The PDK used here is IHP SG13G2 with a modified .lib file: the timing, capacitance and power values were changed, while the .lef, .gds and wire RC files are unchanged. All results below are for the modified .lib, and differ from what the original PDK gives.

`config.mk`:
```
export PLATFORM = ihp-sg13g2
export DESIGN_NAME = jesd_rx_sync_ctrl
export DESIGN_NICKNAME = d
export VERILOG_FILES = /design/src/rtl/jesd_rx_sync_ctrl.sv
export SDC_FILE = /design/constraint.sdc
export NUM_CORES = 1
export LEC_CHECK = 0
export BUFFER_PORTS_ARGS = -buffer_cell sg13g2_buf_2
export CORE_MARGIN = 22
export CORE_UTILIZATION = 53
export DETAILED_ROUTE_END_ITERATION = 12
export LIB_FILES = /design/modified/sg13g2_stdcell_typ_1p20V_25C.lib
export PLACE_DENSITY = 0.77
export SYNTH_ARGS = -nofsm -noshare
export SYNTH_HDL_FRONTEND = slang
export SYNTH_SLANG_ARGS = --single-unit
```
`constraint.sdc`:
```
create_clock -name clk -period 1.35 [get_ports clk]
set_input_delay 0.135 -clock clk [delete_from_list [all_inputs] [get_ports clk]]
set_output_delay 0.135 -clock clk [all_outputs]
set_load 0.02 [all_outputs]
```
`src/rtl/jesd_rx_sync_ctrl.sv`:
```
// JESD204B receive-side SYNC~ controller: per-lane CGS tracking, SYSREF-aligned
// LMFC counter, and the SYNC~ release and error-pulse reporting state machine.
module jesd_rx_sync_ctrl #(
  parameter int LANES       = 4,
  parameter int K_COUNT     = 4,
  parameter int LMFC_PERIOD = 32,
  parameter int ERR_PULSE   = 2,
  parameter int ERR_THRESH  = 8
) (
  input  logic             clk,
  input  logic             reset,
  input  logic             link_en,
  input  logic             sysref,
  input  logic [LANES-1:0] lane_valid,
  input  logic [LANES-1:0] lane_k285,
  input  logic [LANES-1:0] lane_err,
  output logic             sync_n,
  output logic             lmfc_edge,
  output logic             cgs_done,
  output logic             link_up,
  output logic [15:0]      err_cnt,
  output logic [1:0]       state
);

  localparam int LW = (LMFC_PERIOD > 1) ? $clog2(LMFC_PERIOD) : 1;
  localparam int KW = $clog2(K_COUNT + 1);
  localparam int PW = $clog2(ERR_PULSE + 1);
  localparam int CW = $clog2(LANES + 1);
  localparam logic [LW-1:0] LMFC_LAST = LW'(LMFC_PERIOD - 1);
  localparam logic [KW-1:0] K_MAX     = KW'(K_COUNT);

  typedef enum logic [1:0] {
    IDLE      = 2'd0,
    CGS       = 2'd1,
    WAIT_LMFC = 2'd2,
    DATA      = 2'd3
  } state_t;

  state_t          cur_state;
  logic [LW-1:0]   lmfc_cnt;
  logic            sysref_d;
  logic            sysref_rise;
  logic [KW-1:0]   k_cnt [LANES];
  logic            all_k;
  logic [PW-1:0]   pulse_cnt;
  logic [CW-1:0]   err_hits;
  logic [16:0]     err_sum;
  logic [15:0]     err_next;
  logic            thresh_hit;
  logic            enter_cgs;

  assign sysref_rise = sysref & ~sysref_d;
  assign lmfc_edge   = (lmfc_cnt == '0);
  assign cgs_done    = (cur_state == WAIT_LMFC) || (cur_state == DATA);
  assign link_up     = (cur_state == DATA);
  assign state       = cur_state;

  // A SYSREF rising edge realigns the multiframe counter regardless of state.
  always_ff @(posedge clk or posedge reset) begin
    if (reset) begin
      lmfc_cnt <= '0;
      sysref_d <= 1'b0;
    end else begin
      sysref_d <= sysref;
      if (sysref_rise || (lmfc_cnt == LMFC_LAST))
        lmfc_cnt <= '0;
      else
        lmfc_cnt <= lmfc_cnt + LW'(1);
    end
  end

  always_comb begin
    err_hits = '0;
    all_k    = 1'b1;
    for (int i = 0; i < LANES; i++) begin
      err_hits = err_hits + CW'(lane_valid[i] & lane_err[i]);
      if (k_cnt[i] != K_MAX) all_k = 1'b0;
    end
  end

  assign err_sum    = {1'b0, err_cnt} + {{(17-CW){1'b0}}, err_hits};
  assign err_next   = err_sum[16] ? 16'hFFFF : err_sum[15:0];
  assign thresh_hit = (err_next >= 16'(ERR_THRESH));

  assign enter_cgs = link_en &&
                     ((cur_state == IDLE) ||
                      ((cur_state == WAIT_LMFC) && !all_k) ||
                      ((cur_state == DATA) && thresh_hit));

  // Consecutive clean K28.5 run length per lane, restarted on every CGS entry.
  always_ff @(posedge clk or posedge reset) begin
    if (reset) begin
      for (int i = 0; i < LANES; i++) k_cnt[i] <= '0;
    end else if (enter_cgs) begin
      for (int i = 0; i < LANES; i++) k_cnt[i] <= '0;
    end else begin
      for (int i = 0; i < LANES; i++) begin
        if (lane_valid[i]) begin
          if (lane_k285[i] && !lane_err[i]) begin
            if (k_cnt[i] != K_MAX) k_cnt[i] <= k_cnt[i] + KW'(1);
          end else begin
            k_cnt[i] <= '0;
          end
        end
      end
    end
  end

  // Link FSM; dropping link_en overrides every other transition.
  always_ff @(posedge clk or posedge reset) begin
    if (reset) begin
      cur_state <= IDLE;
      sync_n    <= 1'b0;
      err_cnt   <= '0;
      pulse_cnt <= '0;
    end else if (!link_en) begin
      cur_state <= IDLE;
      sync_n    <= 1'b0;
      pulse_cnt <= '0;
    end else begin
      case (cur_state)
        IDLE: begin
          cur_state <= CGS;
          sync_n    <= 1'b0;
          err_cnt   <= '0;
          pulse_cnt <= '0;
        end
        CGS: begin
          sync_n <= 1'b0;
          if (all_k) cur_state <= WAIT_LMFC;
        end
        WAIT_LMFC: begin
          sync_n <= 1'b0;
          if (!all_k) begin
            cur_state <= CGS;
            err_cnt   <= '0;
          end else if (lmfc_edge) begin
            cur_state <= DATA;
            sync_n    <= 1'b1;
            pulse_cnt <= '0;
          end
        end
        DATA: begin
          if (thresh_hit) begin
            cur_state <= CGS;
            sync_n    <= 1'b0;
            pulse_cnt <= '0;
            err_cnt   <= '0;
          end else begin
            err_cnt <= err_next;
            if (pulse_cnt == '0) begin
              if (err_hits != '0) begin
                pulse_cnt <= PW'(ERR_PULSE);
                sync_n    <= 1'b0;
              end else begin
                sync_n <= 1'b1;
              end
            end else begin
              pulse_cnt <= pulse_cnt - PW'(1);
              sync_n    <= (pulse_cnt == PW'(1));
            end
          end
        end
        default: begin
          cur_state <= IDLE;
          sync_n    <= 1'b0;
        end
      endcase
    end
  end

endmodule

```
`ihp-sg13g2_excerpts/config.mk`:
```
# Some lines of ihp-sg13g2/config.mk
# The design's config.mk overrides what is set with ?=.
export DONT_USE_CELLS += \
sg13g2_lgcp_1 \
sg13g2_sighold \
sg13g2_slgcp_1 \
sg13g2_dfrbp_2
export CORE_MARGIN ?= 17.5
export PLACE_DENSITY ?= 0.65
export MIN_ROUTING_LAYER    ?= Metal2
export MAX_ROUTING_LAYER    ?= Metal5
```
`ihp-sg13g2_excerpts/tech.lef`:
```
# Some lines of ihp-sg13g2/lef/sg13g2_tech.lef
LAYER Metal1
  TYPE ROUTING ;
  DIRECTION HORIZONTAL ;
  PITCH 0.42 ;
  WIDTH 0.16 ;
END Metal1
LAYER Metal2
  TYPE ROUTING ;
  DIRECTION VERTICAL ;
  PITCH 0.48 ;
  WIDTH 0.20 ;
END Metal2
LAYER Metal3
  TYPE ROUTING ;
  DIRECTION HORIZONTAL ;
  PITCH 0.42 ;
  WIDTH 0.20 ;
END Metal3
LAYER Metal4
  TYPE ROUTING ;
  DIRECTION VERTICAL ;
  PITCH 0.48 ;
  WIDTH 0.20 ;
END Metal4
LAYER Metal5
  TYPE ROUTING ;
  DIRECTION HORIZONTAL ;
  PITCH 0.42 ;
  WIDTH 0.20 ;
END Metal5
# Some lines of ihp-sg13g2/lef/sg13g2_stdcell.lef
SITE CoreSite
  CLASS CORE ;
  SIZE 0.48 BY 3.78 ;
END CoreSite
```
`ihp-sg13g2_excerpts/setRC.tcl`:
```
# Some lines of ihp-sg13g2/setRC.tcl
# kohm/um and pF/um, for estimates until the routed wires are extracted.
set_layer_rc -layer Metal2 -resistance 2.53519E-03 -capacitance 1.69121E-04
set_layer_rc -layer Metal3 -resistance 1.54329E-03 -capacitance 1.82832E-04
set_layer_rc -layer Metal4 -resistance 6.31424E-04 -capacitance 1.66454E-04
set_layer_rc -layer Metal5 -resistance 6.84051E-04 -capacitance 8.57431E-05
set_wire_rc -signal -resistance 2.07259E-03 -capacitance 1.73072E-04
set_wire_rc -clock -resistance 2.48603E-03 -capacitance 1.44812E-04
```
`ihp-sg13g2_excerpts/modified/cells.lib`:
```
/* modified .lib: these are not the original PDK's values */
/* An excerpt, not the whole library; the values are the modified ones that the flow read. It holds,
   for a selection of cell families, the type with the most total area after synthesis. It also
   covers part of the worst setup path after layout. Delay tables are given for some arcs of that
   path, cut to the rows and columns near its slews and loads. Where several tables fit an arc's
   edges, the slowest sets its delay; tables that set no delay on this path are left out. The other
   tables are samples, cut to their first index points. Everything else is left out. */
/* /design/modified/sg13g2_stdcell_typ_1p20V_25C.lib (modified) */
library (sg13g2_stdcell_typ_1p20V_25C) {
  delay_model : table_lookup;
  capacitive_load_unit (1,pf);
  leakage_power_unit : "1pW";
  time_unit : "1ns";
  voltage_unit : "1V";
  input_threshold_pct_fall : 50;
  input_threshold_pct_rise : 50;
  nom_voltage : 1.2;
  output_threshold_pct_fall : 50;
  output_threshold_pct_rise : 50;
  slew_lower_threshold_pct_fall : 20;
  slew_lower_threshold_pct_rise : 20;
  slew_upper_threshold_pct_fall : 80;
  slew_upper_threshold_pct_rise : 80;
  power_lut_template (POWER_7x7ds1) {
    variable_1 : input_transition_time;
    variable_2 : total_output_net_capacitance;
  }
  lu_table_template (TIMING_DELAY_7x7ds1) {
    variable_1 : input_net_transition;
    variable_2 : total_output_net_capacitance;
  }
  power_lut_template (passive_POWER_7x1ds1) {
    variable_1 : input_transition_time;
  }
  cell (sg13g2_a21o_1) {
    area : 12.7008;
    pin (X) {
      direction : "output";
      function : "((A1*A2)+B1)";
      timing () {
        related_pin : "A2";
        timing_sense : positive_unate;
        timing_type : combinational;
        when : "!B1";
        cell_rise (TIMING_DELAY_7x7ds1) {
          index_1 ("0.0186, 0.0966, 0.174, 0.3294");
          index_2 ("0.001, 0.0234");
          values ( \
            "0.0660589, 0.121117", \
            "0.0919706, 0.147359", \
            "0.110893, 0.167136", \
            "0.139441, 0.19722" \
          );
        }
      }
    }
    pin (A1) {
      direction : "input";
      capacitance : 0.00241865;
    }
    pin (A2) {
      direction : "input";
      capacitance : 0.00249853;
    }
    pin (B1) {
      direction : "input";
      capacitance : 0.00234215;
    }
  }
  cell (sg13g2_a21oi_1) {
    area : 9.072;
    cell_leakage_power : 90.4368;
    pin (Y) {
      direction : "output";
      function : "!((A1*A2)+B1)";
    }
    pin (A1) {
      direction : "input";
      capacitance : 0.00268239;
    }
    pin (A2) {
      direction : "input";
      capacitance : 0.00271405;
    }
    pin (B1) {
      direction : "input";
      capacitance : 0.00256168;
    }
  }
  cell (sg13g2_and4_1) {
    area : 14.5152;
    cell_leakage_power : 154.947;
    pin (X) {
      direction : "output";
      function : "(A*B*C*D)";
    }
    pin (A) {
      direction : "input";
      capacitance : 0.00196691;
    }
    pin (B) {
      direction : "input";
      capacitance : 0.00207151;
    }
    pin (C) {
      direction : "input";
      capacitance : 0.00206769;
    }
    pin (D) {
      direction : "input";
      capacitance : 0.00207429;
    }
  }
  cell (sg13g2_and4_2) {
    area : 16.3296;
    pin (X) {
      direction : "output";
      function : "(A*B*C*D)";
      timing () {
        related_pin : "A";
        timing_sense : positive_unate;
        timing_type : combinational;
        cell_rise (TIMING_DELAY_7x7ds1) {
          index_1 ("0.0966, 0.174, 0.3294");
          index_2 ("0.001, 0.0468");
          values ( \
            "0.172484, 0.271211", \
            "0.200494, 0.299979", \
            "0.244478, 0.346793" \
          );
        }
      }
    }
    pin (A) {
      direction : "input";
      capacitance : 0.00197015;
    }
    pin (B) {
      direction : "input";
      capacitance : 0.00206884;
    }
    pin (C) {
      direction : "input";
      capacitance : 0.00206702;
    }
    pin (D) {
      direction : "input";
      capacitance : 0.00207259;
    }
  }
  cell (sg13g2_buf_1) {
    area : 7.2576;
    cell_leakage_power : 61.7775;
    pin (X) {
      direction : "output";
      function : "A";
    }
    pin (A) {
      direction : "input";
      capacitance : 0.00230866;
    }
  }
  cell (sg13g2_buf_4) {
    area : 14.5152;
    pin (X) {
      direction : "output";
      function : "A";
      timing () {
        related_pin : "A";
        timing_sense : positive_unate;
        timing_type : combinational;
        cell_fall (TIMING_DELAY_7x7ds1) {
          index_1 ("0.0186, 0.0966, 0.174");
          index_2 ("0.001, 0.0936");
          values ( \
            "0.0730602, 0.148176", \
            "0.116819, 0.193114", \
            "0.145694, 0.224431" \
          );
        }
      }
    }
    pin (A) {
      direction : "input";
      capacitance : 0.00377619;
    }
  }
  cell (sg13g2_dfrbpq_1) {
    area : 48.9888;
    cell_leakage_power : 444.149;
    pin (Q) {
      direction : "output";
      function : "IQ";
      timing () {
        related_pin : "CLK";
        timing_sense : non_unate;
        timing_type : rising_edge;
        cell_fall (TIMING_DELAY_7x7ds1) {
          index_1 ("0.0186, 0.0966, 0.174");
          index_2 ("0.001, 0.0234, 0.039");
          values ( \
            "0.188228, 0.255124, 0.297352", \
            "0.234111, 0.301161, 0.343556", \
            "0.264956, 0.331971, 0.374319" \
          );
        }
      }
    }
    pin (CLK) {
      direction : "input";
      capacitance : 0.00243732;
      internal_power () {
        rise_power (passive_POWER_7x1ds1) {
          index_1 ("0.0186, 0.0966");
          values ( \
            "0.0086165, 0.00831519" \
          );
        }
      }
    }
    pin (D) {
      direction : "input";
      capacitance : 0.00124927;
    }
    pin (RESET_B) {
      direction : "input";
      capacitance : 0.00447626;
    }
    ff (IQ,IQN) {
      clear : "RESET_B'";
      clocked_on : "CLK";
      next_state : "D";
    }
  }
  cell (sg13g2_inv_1) {
    area : 5.4432;
    cell_leakage_power : 62.3732;
    pin (Y) {
      direction : "output";
      function : "!(A)";
      timing () {
        related_pin : "A";
        timing_sense : negative_unate;
        timing_type : combinational;
        cell_rise (TIMING_DELAY_7x7ds1) {
          index_1 ("0.0186, 0.0966");
          index_2 ("0.001, 0.0234, 0.039");
          values ( \
            "0.0203591, 0.0840479, 0.126856", \
            "0.0394351, 0.126105, 0.170619" \
          );
        }
      }
    }
    pin (A) {
      direction : "input";
      capacitance : 0.00301082;
    }
  }
  cell (sg13g2_mux2_1) {
    area : 18.144;
    cell_leakage_power : 157.657;
    pin (X) {
      direction : "output";
      function : "(!S*A0)+(S*A1)";
      timing () {
        related_pin : "A0";
        timing_sense : positive_unate;
        timing_type : combinational;
        cell_rise (TIMING_DELAY_7x7ds1) {
          index_1 ("0.0186, 0.0966, 0.174");
          index_2 ("0.001, 0.0234, 0.039");
          values ( \
            "0.0940926, 0.1782, 0.231068", \
            "0.136389, 0.220893, 0.273875", \
            "0.165171, 0.250739, 0.303891" \
          );
        }
      }
    }
    pin (A0) {
      direction : "input";
      capacitance : 0.00264152;
    }
    pin (A1) {
      direction : "input";
      capacitance : 0.00274038;
    }
    pin (S) {
      direction : "input";
      capacitance : 0.00479779;
    }
  }
  cell (sg13g2_nand2_1) {
    area : 7.2576;
    cell_leakage_power : 54.4346;
    pin (Y) {
      direction : "output";
      function : "!(A*B)";
      timing () {
        related_pin : "A";
        timing_sense : negative_unate;
        timing_type : combinational;
        cell_rise (TIMING_DELAY_7x7ds1) {
          index_1 ("0.0186, 0.0966");
          index_2 ("0.001, 0.0234");
          values ( \
            "0.0152211, 0.0581964", \
            "0.0292828, 0.0867737" \
          );
        }
      }
    }
    pin (A) {
      direction : "input";
      capacitance : 0.00239532;
    }
    pin (B) {
      direction : "input";
      capacitance : 0.00247184;
    }
  }
  cell (sg13g2_nor2_1) {
    area : 7.2576;
    cell_leakage_power : 82.0943;
    pin (Y) {
      direction : "output";
      function : "!(A+B)";
      timing () {
        related_pin : "A";
        timing_sense : negative_unate;
        timing_type : combinational;
        cell_rise (TIMING_DELAY_7x7ds1) {
          index_1 ("0.0186, 0.0966, 0.174");
          index_2 ("0.001, 0.0234");
          values ( \
            "0.0335583, 0.138334", \
            "0.0524885, 0.163232", \
            "0.0627744, 0.184957" \
          );
        }
      }
      internal_power () {
        related_pin : "B";
        rise_power (POWER_7x7ds1) {
          index_1 ("0.0186, 0.0966");
          index_2 ("0.001, 0.0234, 0.039");
          values ( \
            "0.00150292, 0.00178403, 0.00178571", \
            "0.00144679, 0.0016136, 0.0016375" \
          );
        }
      }
    }
    pin (A) {
      direction : "input";
      capacitance : 0.00334475;
    }
    pin (B) {
      direction : "input";
      capacitance : 0.00321097;
    }
  }
  cell (sg13g2_o21ai_1) {
    area : 9.072;
    cell_leakage_power : 132.972;
    pin (Y) {
      direction : "output";
      function : "!((A1+A2)*B1)";
      timing () {
        related_pin : "B1";
        timing_sense : negative_unate;
        timing_type : combinational;
        when : "(!A1 * A2)";
        cell_fall (TIMING_DELAY_7x7ds1) {
          index_1 ("0.0186, 0.0966, 0.174");
          index_2 ("0.001, 0.0234");
          values ( \
            "0.0222887, 0.0915573", \
            "0.0374627, 0.120381", \
            "0.0455202, 0.14502" \
          );
        }
      }
      internal_power () {
        related_pin : "B1";
        rise_power (POWER_7x7ds1) {
          index_1 ("0.0186, 0.0966, 0.174");
          index_2 ("0.001, 0.0234");
          values ( \
            "0.00150174, 0.00195714", \
            "0.00136574, 0.00174785", \
            "0.00149723, 0.00161957" \
          );
        }
      }
    }
    pin (A1) {
      direction : "input";
      capacitance : 0.00300068;
    }
    pin (A2) {
      direction : "input";
      capacitance : 0.00297313;
    }
    pin (B1) {
      direction : "input";
      capacitance : 0.00285657;
    }
  }
  cell (sg13g2_or4_1) {
    area : 14.5152;
    cell_leakage_power : 93.0817;
    pin (X) {
      direction : "output";
      function : "(A+B+C+D)";
      timing () {
        related_pin : "A";
        timing_sense : positive_unate;
        timing_type : combinational;
        cell_rise (TIMING_DELAY_7x7ds1) {
          index_1 ("0.0186, 0.0966");
          index_2 ("0.001, 0.0234");
          values ( \
            "0.056742, 0.11524", \
            "0.0929292, 0.151299" \
          );
        }
      }
    }
    pin (A) {
      direction : "input";
      capacitance : 0.00253609;
    }
    pin (B) {
      direction : "input";
      capacitance : 0.00244721;
    }
    pin (C) {
      direction : "input";
      capacitance : 0.0024151;
    }
    pin (D) {
      direction : "input";
      capacitance : 0.00233464;
    }
  }
  cell (sg13g2_tielo) {
    area : 7.2576;
    cell_leakage_power : 42.229;
    pin (L_LO) {
      direction : "output";
      function : "0";
    }
  }
  cell (sg13g2_xnor2_1) {
    area : 14.5152;
    cell_leakage_power : 151.918;
    pin (Y) {
      direction : "output";
      function : "!(A^B)";
      timing () {
        related_pin : "A";
        timing_sense : non_unate;
        timing_type : combinational;
        cell_rise (TIMING_DELAY_7x7ds1) {
          index_1 ("0.0186, 0.0966");
          index_2 ("0.001, 0.0234");
          values ( \
            "0.0571159, 0.195736", \
            "0.0860347, 0.229512" \
          );
        }
      }
    }
    pin (A) {
      direction : "input";
      capacitance : 0.00646506;
    }
    pin (B) {
      direction : "input";
      capacitance : 0.00585156;
    }
  }
}
```
(results with the modified .lib)
Use of the excerpt's cells after synthesis
{"cell": "dfrbpq_1", "count": 26, "total_area_um2": 1273.7}
{"cell": "nor2_1", "count": 24, "total_area_um2": 174.2}
{"cell": "o21ai_1", "count": 19, "total_area_um2": 172.4}
{"cell": "nand2_1", "count": 18, "total_area_um2": 130.6}
{"cell": "a21oi_1", "count": 12, "total_area_um2": 108.9}
{"cell": "buf_1", "count": 14, "total_area_um2": 101.6}
{"cell": "a21o_1", "count": 6, "total_area_um2": 76.2}
{"cell": "inv_1", "count": 13, "total_area_um2": 70.8}
{"cell": "xnor2_1", "count": 4, "total_area_um2": 58.1}
{"cell": "mux2_1", "count": 3, "total_area_um2": 54.4}
{"cell": "and4_1", "count": 3, "total_area_um2": 43.5}
{"cell": "or4_1", "count": 1, "total_area_um2": 14.5}
{"cell": "tielo", "count": 1, "total_area_um2": 7.3}
{"cell": "types not in the excerpt (17)", "count": 72, "total_area_um2": 739.9}
{"cell": "total", "count": 216, "total_area_um2": 3026.1}

Slew, load and delay along the final worst setup path
Loads are pin plus wire capacitance. Wire resistance can move a delay away from a plain table lookup.
{"block": "layout_path_start", "path_type": "reg-to-reg", "launch_clk_at_ns": 0.2351}
{"cell": "dfrbpq_1", "pins": "CLK to Q", "edges": "rise to fall", "wire_delay_in_ns": 0.0000, "input_transition_ns": 0.0564, "fanout": 6, "output_load_pF": 0.0308, "arc_delay_ns": 0.2974, "t_out_ns": 0.5325}
{"cell": "nor4_1", "pins": "A to Y", "edges": "fall to rise", "wire_delay_in_ns": 0.0003, "input_transition_ns": 0.1220, "fanout": 1, "output_load_pF": 0.0049, "arc_delay_ns": 0.1550, "t_out_ns": 0.6877}
{"cell": "and4_2", "pins": "A to X", "edges": "rise to rise", "wire_delay_in_ns": 0.0000, "input_transition_ns": 0.1185, "fanout": 6, "output_load_pF": 0.0321, "arc_delay_ns": 0.2470, "t_out_ns": 0.9348}
{"cell": "a21o_1", "pins": "A2 to X", "edges": "rise to rise", "wire_delay_in_ns": 0.0008, "input_transition_ns": 0.0990, "fanout": 1, "output_load_pF": 0.0050, "arc_delay_ns": 0.1024, "t_out_ns": 1.0381}
{"cell": "o21ai_1", "pins": "B1 to Y", "edges": "rise to fall", "wire_delay_in_ns": 0.0000, "input_transition_ns": 0.0282, "fanout": 1, "output_load_pF": 0.0027, "arc_delay_ns": 0.0295, "t_out_ns": 1.0676}
{"cell": "and2_2", "pins": "B to X", "edges": "fall to fall", "wire_delay_in_ns": 0.0000, "input_transition_ns": 0.0283, "fanout": 6, "output_load_pF": 0.0304, "arc_delay_ns": 0.1196, "t_out_ns": 1.1872}
{"cell": "buf_4", "pins": "A to X", "edges": "fall to fall", "wire_delay_in_ns": 0.0002, "input_transition_ns": 0.0604, "fanout": 7, "output_load_pF": 0.0443, "arc_delay_ns": 0.1314, "t_out_ns": 1.3188}
{"cell": "nor2_1", "pins": "A to Y", "edges": "fall to rise", "wire_delay_in_ns": 0.0003, "input_transition_ns": 0.0563, "fanout": 1, "output_load_pF": 0.0016, "arc_delay_ns": 0.0456, "t_out_ns": 1.3647}
{"block": "layout_capture", "arrival_ns": 1.3647, "required_time_ns": 1.4429, "setup_slack_ns": 0.0782}

(results with the modified .lib)
==> impl_metrics.ini <==
[sta]
slew_headroom_pct = 90.16
fin_tns_setup_ps = 0
clock.fmax_mhz = 786.3
finalHoldViolCount = 0
fin_crit_sh_pct = 94.21
tightest_slew_ps = 246.8
rsz0062_at_grt = false
finalSetupViolations = 0
fin_crit_ps = 1272
setup_ws_ps = 78.19
skew_ps = 8.262
drv_fanout = 0
final_max_slew_viol_count = 0

[setup_path]
worst_setup_path_start_kind = flop
r2r_end = k_cnt[9]
crit_required_ps = 1440
worstReg2RegStart = k_cnt[3]
path_class = reg -> reg
end_kind = flop
crit_path_start = k_cnt[3]
reg2regPathDepth = 7
arrival_ps = 1360
crit_path_end = k_cnt[9]
rrSetupSlack_ps = 80
cp_max_fo = 7

[detailed_routing]
drtIter0Drc = 111
avgViaCountPerCell = 5.992
routedWlPerCell_um = 22.66
vias = 1516
ant_nets = 0
dr.pass1.iters = 4
routed_wl_mm = 5.732
drc = 0

[cts]
path_clk_slew_ps = 60
post-cts-setup-buffers = 0
clock_path_buffers = 2
ctsHtreeMaxLevel = 2
clkLatencyLatePin_ps = 240
cts_num_sinks = 26
cts_root_buf = buf_4
tritoncts = built
cts_buffers = 5

[logic_synthesis]
yosys_register_bits = 26
seq_area_frac_synth_pct = 42.09
synth_top_cell_by_area = dfrbpq_1
synthCells = 216
yosys_warnings = 1
synth_cell_type_count = 30
synth_area_mm2 = 0.003026
synth_area_leaders = dfrbpq_1, nor2_1, o21ai_1, nand2_1, a21oi_1
synth_top_cell_area_share_pct = 42.09
synth_top_flop_cell = dfrbpq_1
avgSynthCellArea_um2 = 14.01

[global_route]
grt_start_max_net_pins = 9
grt_pass1_wl_mm = 9.115
grt_pass1_vias = 1513
grt_usage_pct = 5.795
antenna_found_initial = 0
grt-ovfl-total = 0

[floorplanning]
die_area_mm2 = 0.01430
dieHeight_um = 119.6
die_w_um = 119.6
core-area_mm2 = 0.005412
taps = 0
initial_core_util_pct = 55.92
num_io_pins = 38
rows = 19

[worst_hold_path]
hold_class = in -> reg
hold_path.startpoint = link_en

[placed_design]
hpwlAfterDp_mm = 4.612
pre_cts_slack_ps = 91.41
numPortBuffers = 24
place_congestion = 0.5088

[cells_and_area]
nets = 269
area_growth_pct = 11.63
antennaDiodeCount = 0
drive_gt1_share_pct = 15.02

[pwr]
p_leak_nw = 106.3
ir_worst_vdd_uv = 4630
power_density_mw_per_mm2 = 405.7

[run_status]
status = finished clean

[run]
maxCapViolCount = 0
==> worst max-delay path, cell delays in order (launching register included) <==
cell and delay [ps]:
dfrbpq_1 300, nor4_1 150, and4_2 250, a21o_1 100, o21ai_1 30, and2_2 120
buf_4 130, nor2_1 50
==> layer usage <==
layer | track usage [%] | routed length [µm] | up-vias
Metal1 | - | - | 816
Metal4 | 0 | 44 | 0
Metal5 | 0 | 0 | -
Metal3 | 8.925 | 2505 | 14
Metal2 | 15.04 | 3182 | 686
==> timing repair <==
action / in CTS / in global routing
hold buffers: 1 / 0
endpoints found under the hold margin: 1 / 0
resized for setup: 0 / 1
endpoints found under the setup margin: 0 / 4
==> synthesized netlist by cell type (8+ instances only) <==
cell type,n
inv_1,13
nor2_1,24
nor2b_1,10
a22oi_1,9
nand2b_1,11
a21oi_1,12
dfrbpq_1,26
nand4_1,8
nand3_1,12
o21ai_1,19
nand2_1,18
buf_1,14
==> cell families after synthesis <==
group / after synthesis / synth area share, %
simple gates: 103 / 30.22
compound gates: 47 / 15.52
buf+inv: 29 / 6.775
flops: 26 / 42.09
xor+xnor: 7 / 3.358
mux: 3 / 1.799
other cells: 1 / 0.2398
==> registers in the layout (all words and copies together) (netlist names) <==
name	flops
state	2
sync_n	1
sysref_d	1
pulse_cnt	2
err_cnt	3
lmfc_cnt	5
k_cnt	12
==> layout by cell type, fill, tap and decap left out, types with 2 or more instances in the layout <==
cell type,Yosys,layout
nor3_1,3,3
tielo,1,13
xor2_1,3,3
inv_1,13,13
buf_1,14,8
xnor2_1,4,4
nor4_1,4,4
buf_4,0,6
nor2b_1,10,10
buf_2,1,26
nand2_1,18,18
nand2b_1,11,11
and4_1,3,2
a21o_1,6,6
and2_1,4,4
a21oi_1,12,12
o21ai_1,19,19
dfrbpq_1,26,26
nor2_1,24,24
mux2_1,3,3
nand3_1,12,12
nand4_1,8,8
a22oi_1,9,9
==> through the flow <==
step | area [µm²] | hold slack, ps | power, W | utilization (%) | std cells
2_1_floorplan | 3114 | 174.3 | 0.001057 | - | 228
6_report | 3378 | 94.41 | 0.001371 | 62.42 | 253
4_1_cts | 3377 | 84.65 | 0.001377 | 62.39 | 253
3_3_place_gp | 3270 | 252.8 | 0.001109 | 60.41 | 245
5_1_grt | 3378 | 91.95 | 0.001429 | 62.42 | 253
3_5_place_dp | 3270 | 253.0 | 0.001117 | 60.41 | 245
==> area by class of cell <==
cell class	instances	area (µm²)
Fill cell	297	2034
Multi-Input combinational cell	160	1542
Sequential cell	26	1274
Timing Repair Buffer	34	306.6
Tie cell	13	94.35
Clock buffer	7	90.72
Inverter	13	70.76
==> where the power goes <==
part           switching [W]  internal (W)
registers          0.0000406      0.000865
clock network       0.000150      0.000112
logic               0.000124     0.0000783
==> worst min path at each step <==
stage	end	slack, ps	cells past startpoint
after floorplan	sysref_d	170	0
after global placement	sysref_d	250	1
after detailed placement	sysref_d	250	1
after CTS	sync_n	80	3
after global routing	sync_n	90	3
final	sync_n	90	3
Power figures use the tool's default switching activity.
